[src/rtl/loop_limit_sequencer.sv]
// Loop limit sequencer: walks (outer,inner) limit pairs through a
// downstream loop-count stage and accumulates the returned counts.
module loop_limit_sequencer #(
    parameter bit SKIP_ZERO = 1'b0
) (
    input  logic       clk,
    input  logic       rst,
    input  logic       in_start,
    input  logic       in_abort,
    input  logic       in_ready,
    input  logic [3:0] in_value,
    output logic [1:0] out_outer_limit,
    output logic [1:0] out_inner_limit,
    output logic       out_valid,
    output logic       out_busy,
    output logic       out_done,
    output logic [7:0] out_sum,
    output logic [3:0] out_max,
    output logic [4:0] out_count
);

    localparam logic [1:0] S_IDLE  = 2'd0;
    localparam logic [1:0] S_ISSUE = 2'd1;
    localparam logic [1:0] S_DONE  = 2'd2;

    // Lowest limit value ever issued; 1 when zero limits are skipped.
    localparam logic [1:0] FIRST = SKIP_ZERO ? 2'd1 : 2'd0;

    logic [1:0] r_state;
    logic [1:0] r_outer;
    logic [1:0] r_inner;
    logic [7:0] r_sum;
    logic [3:0] r_max;
    logic [4:0] r_count;

    logic       w_hs;
    logic       w_last;
    logic       w_wrap;
    logic [1:0] w_next_outer;
    logic [1:0] w_next_inner;

    assign w_hs   = (r_state == S_ISSUE) && in_ready;
    assign w_last = (r_outer == 2'd3) && (r_inner == 2'd3);
    assign w_wrap = (r_inner == 2'd3);

    // Next pair in outer-major order; inner restarts at FIRST so skipped
    // zero pairs never cost a cycle.
    always_comb begin
        w_next_inner = r_inner + 2'd1;
        w_next_outer = r_outer;
        if (w_wrap) begin
            w_next_inner = FIRST;
            w_next_outer = r_outer + 2'd1;
        end
    end

    // Control FSM: abort wins over completion on the last pair.
    always_ff @(posedge clk) begin
        if (rst) begin
            r_state <= S_IDLE;
        end else begin
            case (r_state)
                S_IDLE: begin
                    if (in_start)
                        r_state <= S_ISSUE;
                end
                S_ISSUE: begin
                    if (in_abort)
                        r_state <= S_IDLE;
                    else if (w_hs && w_last)
                        r_state <= S_DONE;
                end
                S_DONE:  r_state <= S_IDLE;
                default: r_state <= S_IDLE;
            endcase
        end
    end

    // Pair indices and accumulators; held outside start and handshakes.
    always_ff @(posedge clk) begin
        if (rst) begin
            r_outer <= 2'd0;
            r_inner <= 2'd0;
            r_sum   <= 8'd0;
            r_max   <= 4'd0;
            r_count <= 5'd0;
        end else if ((r_state == S_IDLE) && in_start) begin
            r_outer <= FIRST;
            r_inner <= FIRST;
            r_sum   <= 8'd0;
            r_max   <= 4'd0;
            r_count <= 5'd0;
        end else if (w_hs) begin
            r_sum   <= r_sum + {4'd0, in_value};
            r_count <= r_count + 5'd1;
            if (in_value > r_max)
                r_max <= in_value;
            if (!w_last) begin
                r_outer <= w_next_outer;
                r_inner <= w_next_inner;
            end
        end
    end

    assign out_outer_limit = r_outer;
    assign out_inner_limit = r_inner;
    assign out_valid       = (r_state == S_ISSUE);
    assign out_busy        = (r_state == S_ISSUE);
    assign out_done        = (r_state == S_DONE);
    assign out_sum         = r_sum;
    assign out_max         = r_max;
    assign out_count       = r_count;

endmodule

[config.mk]
export PLATFORM = asap7
export DESIGN_NAME = loop_limit_sequencer
export DESIGN_NICKNAME = d
export VERILOG_FILES = /design/src/rtl/loop_limit_sequencer.sv
export SDC_FILE = /design/constraint.sdc
export NUM_CORES = 1
export LEC_CHECK = 0
export BUFFER_PORTS_ARGS = -buffer_cell BUFx2_ASAP7_75t_R
export CAP_MARGIN = 0
export CORE_MARGIN = 0.75
export CORE_UTILIZATION = 58
export CORNER = TC
export DETAILED_ROUTE_END_ITERATION = 10
export GPL_TIMING_DRIVEN = 1
export PLACE_DENSITY = 0.86
export SYNTH_ARGS = -nofsm -noshare
export SYNTH_HDL_FRONTEND = slang
export SYNTH_SLANG_ARGS = --single-unit
[constraint.sdc]
# times in ps, capacitances in fF
create_clock -name clk -period 425 [get_ports clk]
set_input_delay 42.5 -clock clk [delete_from_list [all_inputs] [get_ports clk]]
set_output_delay 42.5 -clock clk [all_outputs]
set_load 3 [all_outputs]
; ---- After elaboration in Yosys (flattened, before gate mapping)
; Index checks and enable logic that the tools add are counted.
[word_totals]
register_bits = 23
in_bits = 9
out_inout_bits = 24
wordCells = 33
[classes]
addsub = 4
order_cmp = 1
n_eq_ne = 6
n_mux = 5
bitwise_logic = 1
n_reduce_logical = 10
[op_table]
columns = operator, count
row1 = 8-bit by 4-bit adder with 8-bit output, 1
row2 = 2-bit 2-to-1 mux, 4
row3 = "2-bit equality test, second input constant", 3
row4 = 2-bit AND reduction, 3
row5 = "5-bit by 1-bit adder with 5-bit output, second input constant", 1
row6 = "2-bit by 1-bit adder with 2-bit output, second input constant", 2
row7 = 4-bit greater-than comparator, 1
row8 = 1-bit logical AND, 4
row9 = 2-bit case mux with 2 select lines, 1
row10 = "3-bit by 2-bit inequality test with 1-bit output, second input constant", 1
row11 = 3-bit AND reduction, 1
row12 = "2-bit by 1-bit equality test with 1-bit output, second input constant", 1
row13 = 2-bit zero test, 1
row14 = "2-bit inequality test, second input constant", 1
row15 = 2-bit OR reduction, 1
row16 = 1-bit inverter, 1

; ---- Logic depth before layout (Yosys ltp)
; Gate-level depths: netlist of the first run.
[depth]
depth_word = 6
mapped_depth = 7

; ---- Worst setup path after synthesis of the first run
; OpenSTA, ideal clock, no wires.
[synth_path]
path_type = register to register
start = register r_sum[0] (netlist: out_sum[0])
end = register r_sum[7] (netlist: out_sum[7])
arrival_time_ps = 257.0
required_time_ps = 405.5
path_slack_ps = 148.5
path_stages_with_launch = 8
cell_sequence = DFFHQNx1 INVx1 AND2x2 FAx1 MAJx2 AOI211x1 AND5x1 AO21x1
[synth_via]
elab_chain_len = 1
[synth_rtl]
columns = item, line
row1 = "start, declared", 32  ; logic [7:0] r_sum;
row2 = "start signal, assigned", 94  ; r_sum <= r_sum + {4'd0, in_value};
row3 = 8-bit by 4-bit adder with 8-bit output, 94
; Every way passes these cells.
; A chain may end at the register's enable or synchronous reset.

; ---- Final worst setup path of the first run
[layout_path]
start = register r_state[0]
end = register r_sum[7] (netlist: out_sum[7])
[layout_via]
elab_chain_len = 3
elab_cells_between_ends = 5
classes_between = eq/ne (1) / reduce/logical (4)
[layout_rtl]
columns = item, line
row1 = "start, declared", 29  ; logic [1:0] r_state;
row2 = "start signal, assigned", 60  ; r_state <= S_IDLE;
row3 = "start signal, assigned", 65  ; r_state <= S_ISSUE;
row4 = "start signal, assigned", 69  ; r_state <= S_IDLE;
row5 = 2-bit zero test, 87  ; end else if ((r_state == S_IDLE) && in_start) begin
row6 = 1-bit logical AND, 87
row7 = 2-bit OR reduction (no source line), n/a
; Parallel ways exist; a longest one is shown, timed or not.

==> run metrics, run 1 <==
status=finished clean; final wirelength=319 um; Worst Reg2Reg Path Length in Cells=5; max incr delay on CP=78 ps; clock share of power=25.7%; Leakage=0.0199 uW; Synth Instances=150; RePlAce Congestion=0.502; most common cell after layout, fill and taps aside=BUFx2; Distinct cells, synth=34; global-route wire length before repair=562 um; CTS tree=done; Worst Setup Start Kind=register; flop-to-flop setup slack=143 ps; Post-CTS Resized=0; Hold WC Path Type=input pin to register; CP Max Fanout=25; post-synthesis simple-gate area fraction=27.6%; gr ovfl total=0; Final Hold Viols=0; Max Clk Rate=3.55 GHz; CP Cell Sequence=AND3x1 -> NOR2x1 -> AND2x2 -> AND5x1 -> AO21x1; Routed Antenna Nets=0; clock sinks=23; Peak supply drop=0.00343 V; fraction of the mapped netlist area in compound gates=20.8%; drt wl/cell=1.45 um; Setup TNS=0 ps; yosys warns=1; CP endpoint=out_sum[7]$_SDFFE_PP0P_; dpl hpwl=248 um; H-tree levels=1; Worst Hold Margin=14.1 ps; RSZ-0062 raised after global routing=no; Placed Cells=216; NumNets Final=191; internal power=82.0 uW; later-pin clock latency in the skew report=49 ps; Power Dens Cells=5190 mW/mm2; Reg power frac=59.1%; Critical Path Stages=5; Longest Clk Path Bufs=2; most frequent cells in the layout=BUFx2, INVx1, DFFHQNx1; Filler Cell Count=151; register area=6.71 um2; # setup viols final=0; sw frac=27.1%; routed wl M3=161 um; CTS Hold Buffers Added=0; Post-Layout Cell Count=220; DR vias/cell=6.38; CP bufs+invs=0; multi-input combinational cell area=9.89 um2; Seq cells post-synth=23; RR Endpoint=out_sum[7]$_SDFFE_PP0P_; post-route minimum period=282 ps; M4 Routed Length=25 um; timing startpoint of the critical path=r_state[0]$_SDFFE_PP0P_; die area=50.9 um2; Worst Skew=4.86 ps; reg2reg start=r_state[0]$_SDFFE_PP0P_; P_sw=30.5 uW; total setup buffers inserted after CTS=0; Area Growth Syn to Fin=17.8%; count of final max-slew check failures=0; worst-margin pin slew=149 ps; Mapped Nets=160; CTS Buf Count=3; mapped cell area=18.4 um2; sequential area share after synthesis=36.4%; endpoint class of the critical path=register; Top Family by Delay on Critical Path=simple AND/OR/NAND/NOR gates; Gate power share=15.2%; # rows=20; clk slew on worst S/H paths=40 ps; WP data required=467 ps; Remaining DRCs=0; Port Buffer Count=32; Arr. time, crit path=324 ps; drt first pass iters=2; ys async rst share=0%; number of global-route vias before repair=1409; fin crit share=66.3%; largest family of logic cells by synthesized area=simple AND/OR/NAND/NOR gates; I/O Pins=33; Mean Syn Cell Area=0.123 um2; largest net degree at the start of global routing=26; Worst path slowest cell=DFFHQNx1; XOR/XNOR Fraction of Synth Area=3.48%; DRT M2 WL=113 um; detailed-route via count=1404; Slew HR=53.3%; CTS root buffer=BUFx2; share of layout cells above drive strength 1=40.6%; Setup Crit Path Kind=register to register; width of the die=7.13 um; GR Util All Layers=8.50%; die height=7.13 um; total of max-cap violations=0; Core Region=30.3 um2; post-synthesis adder-cell area fraction=1.82%; starting density of the core=60.7%; initial drt markers=25; Post-synth top flop=DFFHQNx1; antenna diode count=0
-- cell families (layout without fill, tap and decap cells) --
group | count (synthesis) | in the layout
compound gates | 31 | 31
xor+xnor | 4 | 4
fa+ha+maj | 2 | 2
buf+inv | 35 | 65
flops | 23 | 23
simple gates | 55 | 55
-- cell type report --
type / count / area share [%]
clock buffers: 4 / 1.34
flip-flops and latches: 23 / 30.9
repair buffers: 32 / 10.8
well taps: 40 / 5.38
inverters: 29 / 6.05
multi-input cells: 92 / 45.6
-- synthesized netlist by cell type (2+ instances only) --
cell	number	share of area [%]
INVx1	26	6.2
AND3x1	14	6.7
NOR2x1	4	1.9
AND2x2	11	5.2
OR3x1	9	4.3
BUFx2	5	2.0
INVx2	3	0.95
NAND2x1	5	2.4
OR4x1	2	1.1
XNOR2x2	3	2.6
AO21x1	8	3.8
OA211x2	9	5.7
AND4x1	2	1.1
DFFHQNx1	23	36
AOI21x1	2	1.3
OAI21x1	3	1.9
OA21x2	2	1.1
OR5x1	3	1.9
-- layer usage --
metal  track usage [%]  share of wire [%]  vias to the layer above
M4                2.41                7.8                       26
M5                4.39                6.0                        0
M3                17.0                 50                       78
M7                   0                  0                        -
M2                17.8                 35                      727
M1                   -                  -                      573
M6                   0                  0                        0
-- state kept, by name, indices dropped and copies added (netlist names) --
signal	cells
out_sum	8
out_count	5
out_max	4
out_inner_limit	2
out_outer_limit	2
r_state	2
-- through the flow --
stage	util, %	power [uW]	setup WS (ps)	instance area, um2
after floorplan	-	82.8	149	18.4
final	71.5	113	143	21.7
after detailed placement	70.6	86.5	141	21.4
after global placement	70.6	86.1	147	21.4
after global routing	71.5	116	130	21.7
after CTS	71.5	113	142	21.7
-- power by group through the flow --
stage          Clock, uW  Sequential (uW)  Combinational (uW)
2_1_floorplan          0             69.3                13.5
3_3_place_gp           0             69.4                16.7
3_5_place_dp           0             69.5                17.1
4_1_cts             28.9             66.5                17.1
5_1_grt             30.9             66.6                18.0
6_report            28.9             66.5                17.1
-- worst min path at each step --
stage / start / endpoint / slack [ps] / cells after the start
after floorplan: rst / r_state[0]$_SDFFE_PP0P_ / 50 / 2
after global placement: out_outer_limit[1]$_SDFFE_PP0P_ / out_outer_limit[1]$_SDFFE_PP0P_ / 57 / 1
after detailed placement: out_outer_limit[1]$_SDFFE_PP0P_ / out_outer_limit[1]$_SDFFE_PP0P_ / 58 / 1
after CTS: rst / r_state[0]$_SDFFE_PP0P_ / 14 / 3
after global routing: rst / r_state[0]$_SDFFE_PP0P_ / 12 / 3
final: rst / r_state[0]$_SDFFE_PP0P_ / 14 / 3
-- tightest hold or removal path: stages --
cell and delay, ps:
BUFx2 17, INVx1 8, AND3x1 16
Power figures use the tool's default switching activity.
==> inputs of run 2 (changes only) <==
Settings changed: ABC_AREA set to 1, CORE_UTILIZATION 58 to 55, PLACE_DENSITY 0.86 to 0.81.
Clock period 425 ps to 265 ps, I/O delays scaled along.
==> run metrics, run 2 <==
status=finished clean; GR Util All Layers=7.27%; fin area=23.5 um2; Mean Syn Cell Area=0.124 um2; worst-margin pin slew=74.3 ps; # rows=21; leading cell types by count after synthesis=INVx1, DFFHQNx1, NOR2x1, AO21x1, AOI21x1; Synth area leader=DFFHQNx1; ys async rst share=0%; Setup Crit Path Kind=register to register; gr ovfl total=0; mapped cell area=19.7 um2; final wirelength=308 um; Longest Clk Path Bufs=2; Remaining DRCs=0; Hold Startpoint=in_abort; M3 usage=15.5%; CTS root buffer=BUFx2; count of final max-slew check failures=0; dpl hpwl=250 um; XOR/XNOR Fraction of Synth Area=0.814%; width of the die=7.49 um; RePlAce Congestion=0.493; global-route wire length before repair=542 um; later-pin clock latency in the skew report=49 ps; DR vias/cell=5.68; Setup TNS=0 ps; detailed-route via count=1347; multi-input combinational cell area=10.9 um2; most frequent cells in the layout=BUFx2, INVx1, DFFHQNx1; CP Max Fanout=3; yosys warns=1; Area Growth Syn to Fin=19.1%; largest family of logic cells by synthesized area=simple AND/OR/NAND/NOR gates; total of max-cap violations=0; post-synthesis simple-gate area fraction=29.8%; Worst Skew=4.00 ps; reg2reg start=out_sum[0]$_SDFFE_PP0P_; post-synthesis adder-cell area fraction=1.04%; fraction of the mapped netlist area in compound gates=23.8%; Post-Layout Cell Count=237; post-placement cell area=22.8 um2; Worst Hold Margin=2.43 ps; register area=6.71 um2; Power Dens Cells=8520 mW/mm2; flop-to-flop setup slack=26 ps; Hold WC Path Type=input pin to register; worst hold path depth=3; most frequent cell after synthesis=INVx1; M2 Use GR=14.4%; RSZ-0062 raised after global routing=no; top-area cell type share of the netlist area=34.0%; post-route minimum period=239 ps; number of global-route vias before repair=1372; most common cell after layout, fill and taps aside=BUFx2; Mapped Nets=169; drt wl/cell=1.30 um; endpoint class of the critical path=register; RR Endpoint=out_sum[7]$_SDFFE_PP0P_; Peak supply drop=0.00293 V; Core Region=33.7 um2; CTS tree=done; Arr. time, crit path=281 ps; Placed Cells=230; largest cells by area after synthesis=DFFHQNx1, NOR2x1, AOI21x1; Leakage=0.0207 uW; clk slew on worst S/H paths=40 ps; # setup viols final=0; Synth Instances=159; Worst Reg2Reg Path Length in Cells=8; Distinct cells, synth=30; antenna diode count=0; die height=7.49 um; Slew HR=76.8%; fin crit share=90.2%; Port Buffer Count=32; clock sinks=23; share of layout cells above drive strength 1=33.8%; die area=56.0 um2; final core occ=69.7%; sequential area share after synthesis=34.0%; Final Hold Viols=0; hold endpoint=r_state[1]$_SDFFE_PP0P_; Max Clk Rate=4.18 GHz; initial drt markers=3; H-tree levels=1; Post-CTS Resized=0; starting density of the core=58.5%; largest net degree at the start of global routing=14; Seq cells post-synth=23; CP Cell Sequence=NOR2x1 -> FAx1 -> INVx1 -> OAI21x1 -> NAND2x1 -> NAND3x1 -> AND2x2 -> NOR2x2; Worst path slowest cell=DFFHQNx1; Worst Setup Start Kind=register; GR Layer Usage M4=2.43%; I/O Pins=33; GRT Max-Usage Layer=M3; WP data required=307 ps; CTS Buf Count=3; number of flip-flops under the largest register name=8; NumNets Final=206; drt first pass iters=2; Post-synth top flop=DFFHQNx1; Routed Antenna Nets=0; max incr delay on CP=67 ps; Filler Cell Count=196
-- run 2: how the worst max path moves through the flow --
stage,start,end,slack [ps]
global route,out_sum[0]$_SDFFE_PP0P_,out_sum[7]$_SDFFE_PP0P_,15
finish,out_sum[0]$_SDFFE_PP0P_,out_sum[7]$_SDFFE_PP0P_,26
floorplan,out_sum[1]$_SDFFE_PP0P_,out_sum[7]$_SDFFE_PP0P_,20
detailed placement,in_value[0],out_sum[7]$_SDFFE_PP0P_,23
CTS,out_sum[0]$_SDFFE_PP0P_,out_sum[7]$_SDFFE_PP0P_,26
global placement,in_value[0],out_sum[7]$_SDFFE_PP0P_,25
-- run 2: kinds of logic after synthesis --
family | count (synthesis)
AND/OR/NAND/NOR | 57
AO/OA/AOI/OAI | 42
buffers and inverters | 35
flip-flops | 23
XOR/XNOR | 1
adder cells (fa/ha/maj) | 1
-- run 2: stage by stage --
stage / power, uW / setup WS [ps]
after floorplan: 138 / 20.0
after global placement: 144 / 25.4
after detailed placement: 144 / 22.8
after CTS: 201 / 25.5
after global routing: 205 / 15.3
final: 200 / 26.0
-- run 2: layer usage --
layer | vias up | routed length [um]
M7 | - | 0
M6 | 0 | 0
M5 | 0 | 13
M4 | 21 | 21
M3 | 54 | 156
M2 | 692 | 116
M1 | 580 | -
-- run 2: critical path: cells and delay by family (launching register included) --
kind	cells	cell delay, ps
AO/OA/AOI/OAI	1	17
adder cells (fa/ha/maj)	1	21
buffers and inverters	1	20
flip-flops	1	67
AND/OR/NAND/NOR	5	106
-- run 2: timing repair --
| action | 4_1_cts | 5_1_grt |
|---|---|---|
| setup buffers | 0 | 0 |
| endpoints found under the hold margin | 1 | 0 |
| hold buffers | 3 | 0 |
-- run 2: final cells by class --
type	count	area share (%)
Inverter	29	5.84
Tap cell	42	5.22
Multi-Input combinational cell	101	46.6
Timing Repair Buffer	38	12.0
Clock buffer	4	1.80
Sequential cell	23	28.6
-- run 2: power by group --
part	switching [uW]	internal, uW	total (uW)	leakage, uW
combinational	21.0	12.7	33.7	0.0151
clock	32.0	27.5	59.5	0.000512
sequential	2.40	104	107	0.00505
==> inputs of run 3 (changes only) <==
Settings changed: ABC_AREA 1 to unset, CORE_MARGIN 0.75 to unset, CORE_UTILIZATION 55 to 54, RECOVER_POWER set to 50.
==> run metrics, run 3 (synthesized netlist as in run 1, its figures left out) <==
clock sinks=23; antenna diode count=0; CP Cell Sequence=INVx2 -> AND2x4 -> FAx1 -> MAJx2 -> AOI211x1 -> AND5x1 -> AO21x1; Port Buffer Count=32; P_sw=51.6 uW; CP Max Fanout=4; CTS tree=done; Setup Crit Path Kind=register to register; Gate power share=15.4%; Worst Setup Start Kind=register; Final Hold Viols=0; failing checks=negative setup slack; Routed Antenna Nets=0; number of flip-flops under the largest register name=8; largest net degree at the start of global routing=14; sw frac=26.1%; Top Family by Delay on Critical Path=simple AND/OR/NAND/NOR gates; most common cell after layout, fill and taps aside=BUFx2; Worst path slowest cell=DFFHQNx1; number of global-route vias before repair=1378; drt first pass iters=2; Core Region=32.8 um2; Final Power=197 uW; Leakage=0.0221 uW; fin crit share=102%; global-route wire length before repair=570 um; RePlAce Congestion=0.501; # rows=21; Peak supply drop=0.00695 V; total of max-cap violations=0; WP data required=305 ps; Arr. time, crit path=309 ps; Slew HR=79.7%; Worst Hold Margin=9.04 ps; Hold WC Path Type=input pin to register; # setup viols final=2; RSZ-0062 raised after global routing=yes; later-pin clock latency in the skew report=50 ps; CP bufs+invs=1; post-route minimum period=269 ps; CTS Buf Count=3; share of layout cells above drive strength 1=44.3%; initial drt markers=37; worst-margin pin slew=64.9 ps; Longest Clk Path Bufs=2; gr ovfl total=0; detailed-route via count=1432; Setup TNS=-4.96 ps; I/O Pins=33; Power Dens Cells=8600 mW/mm2; die height=7.84 um; H-tree levels=1; GR Util All Layers=7.15%; DR vias/cell=6.12; starting density of the core=56.2%; most frequent cells in the layout=BUFx2, INVx1, DFFHQNx1; NumNets Final=203; clock share of power=30.6%; width of the die=7.84 um; Area Growth Syn to Fin=24.7%; Filler Cell Count=191; dpl hpwl=267 um; final core occ=70.1%; Worst Skew=4.43 ps; PnR worst setup slack=-4.45 ps; count of final max-slew check failures=0; status=finished with violations; CTS root buffer=BUFx2; Reg power frac=54.0%; drt wl/cell=1.46 um; Place WS=-0.261 ps; endpoint class of the critical path=register; Remaining DRCs=0; die area=61.4 um2; clk slew on worst S/H paths=42 ps; final wirelength=341 um; max incr delay on CP=64 ps; Max Clk Rate=3.71 GHz; internal power=146 uW
[run 3: final cells by class]
class / instances / area (um2) / share of cell area (%)
Clock buffer: 4 / 0.423 / 1.84
Inverter: 29 / 1.31 / 5.71
Multi-Input combinational cell: 92 / 9.94 / 43.3
Tap cell: 42 / 1.22 / 5.33
Timing Repair Buffer: 44 / 3.35 / 14.6
Sequential cell: 23 / 6.71 / 29.2
[run 3: worst paths after layout]
kind,startpoint,endpoint,slack (ps),depth (start not counted)
setup / recovery,out_sum[0]$_SDFFE_PP0P_,out_sum[7]$_SDFFE_PP0P_,-4,7
hold / removal,in_value[0],out_max[0]$_SDFFE_PP0P_,9,2
setup reg to reg,out_sum[0]$_SDFFE_PP0P_,out_sum[7]$_SDFFE_PP0P_,-4,7
hold reg to reg,out_outer_limit[1]$_SDFFE_PP0P_,out_outer_limit[1]$_SDFFE_PP0P_,58,1
[run 3: layer usage]
layer  global-route usage [%]  wire length [um]
M2                       14.8               124
M3                       14.5               171
M4                       2.99                28
M5                       2.74                15
M6                          0                 0
M7                          0                 0
[run 3: worst reg2reg max path: cells and delay by family, from the launching register on]
kind | cells | stage delay, ps
AO/OA/AOI/OAI | 2 | 48
AND/OR/NAND/NOR | 2 | 67
adder cells (fa/ha/maj) | 2 | 66
flip-flops | 1 | 64
buffers and inverters | 1 | 14
[run 3: power by group through the flow]
stage                     clock (uW)  sequential, uW  combinational, uW
final                           60.4             107               30.4
after global placement             0             111               28.8
after CTS                       60.2             107               30.2
after global routing            63.3             107               31.8
after floorplan                    0             111               21.7
after detailed placement           0             111               29.4
[run 3: timing repair]
action	4_1_cts	5_1_grt
pin swaps	1	3
hold buffers	2	0
setup endpoints to repair	1	2
endpoints found under the hold margin	2	0
setup buffers	1	2
gates resized for setup	1	0
[run 3: metrics by stage]
| stage | instance area, um2 | std cells |
|---|---|---|
| after global placement | 22.1 | 225 |
| final | 23.0 | 234 |
| after global routing | 23.0 | 234 |
| after CTS | 22.8 | 232 |
| after floorplan | 18.4 | 150 |
| after detailed placement | 22.1 | 225 |
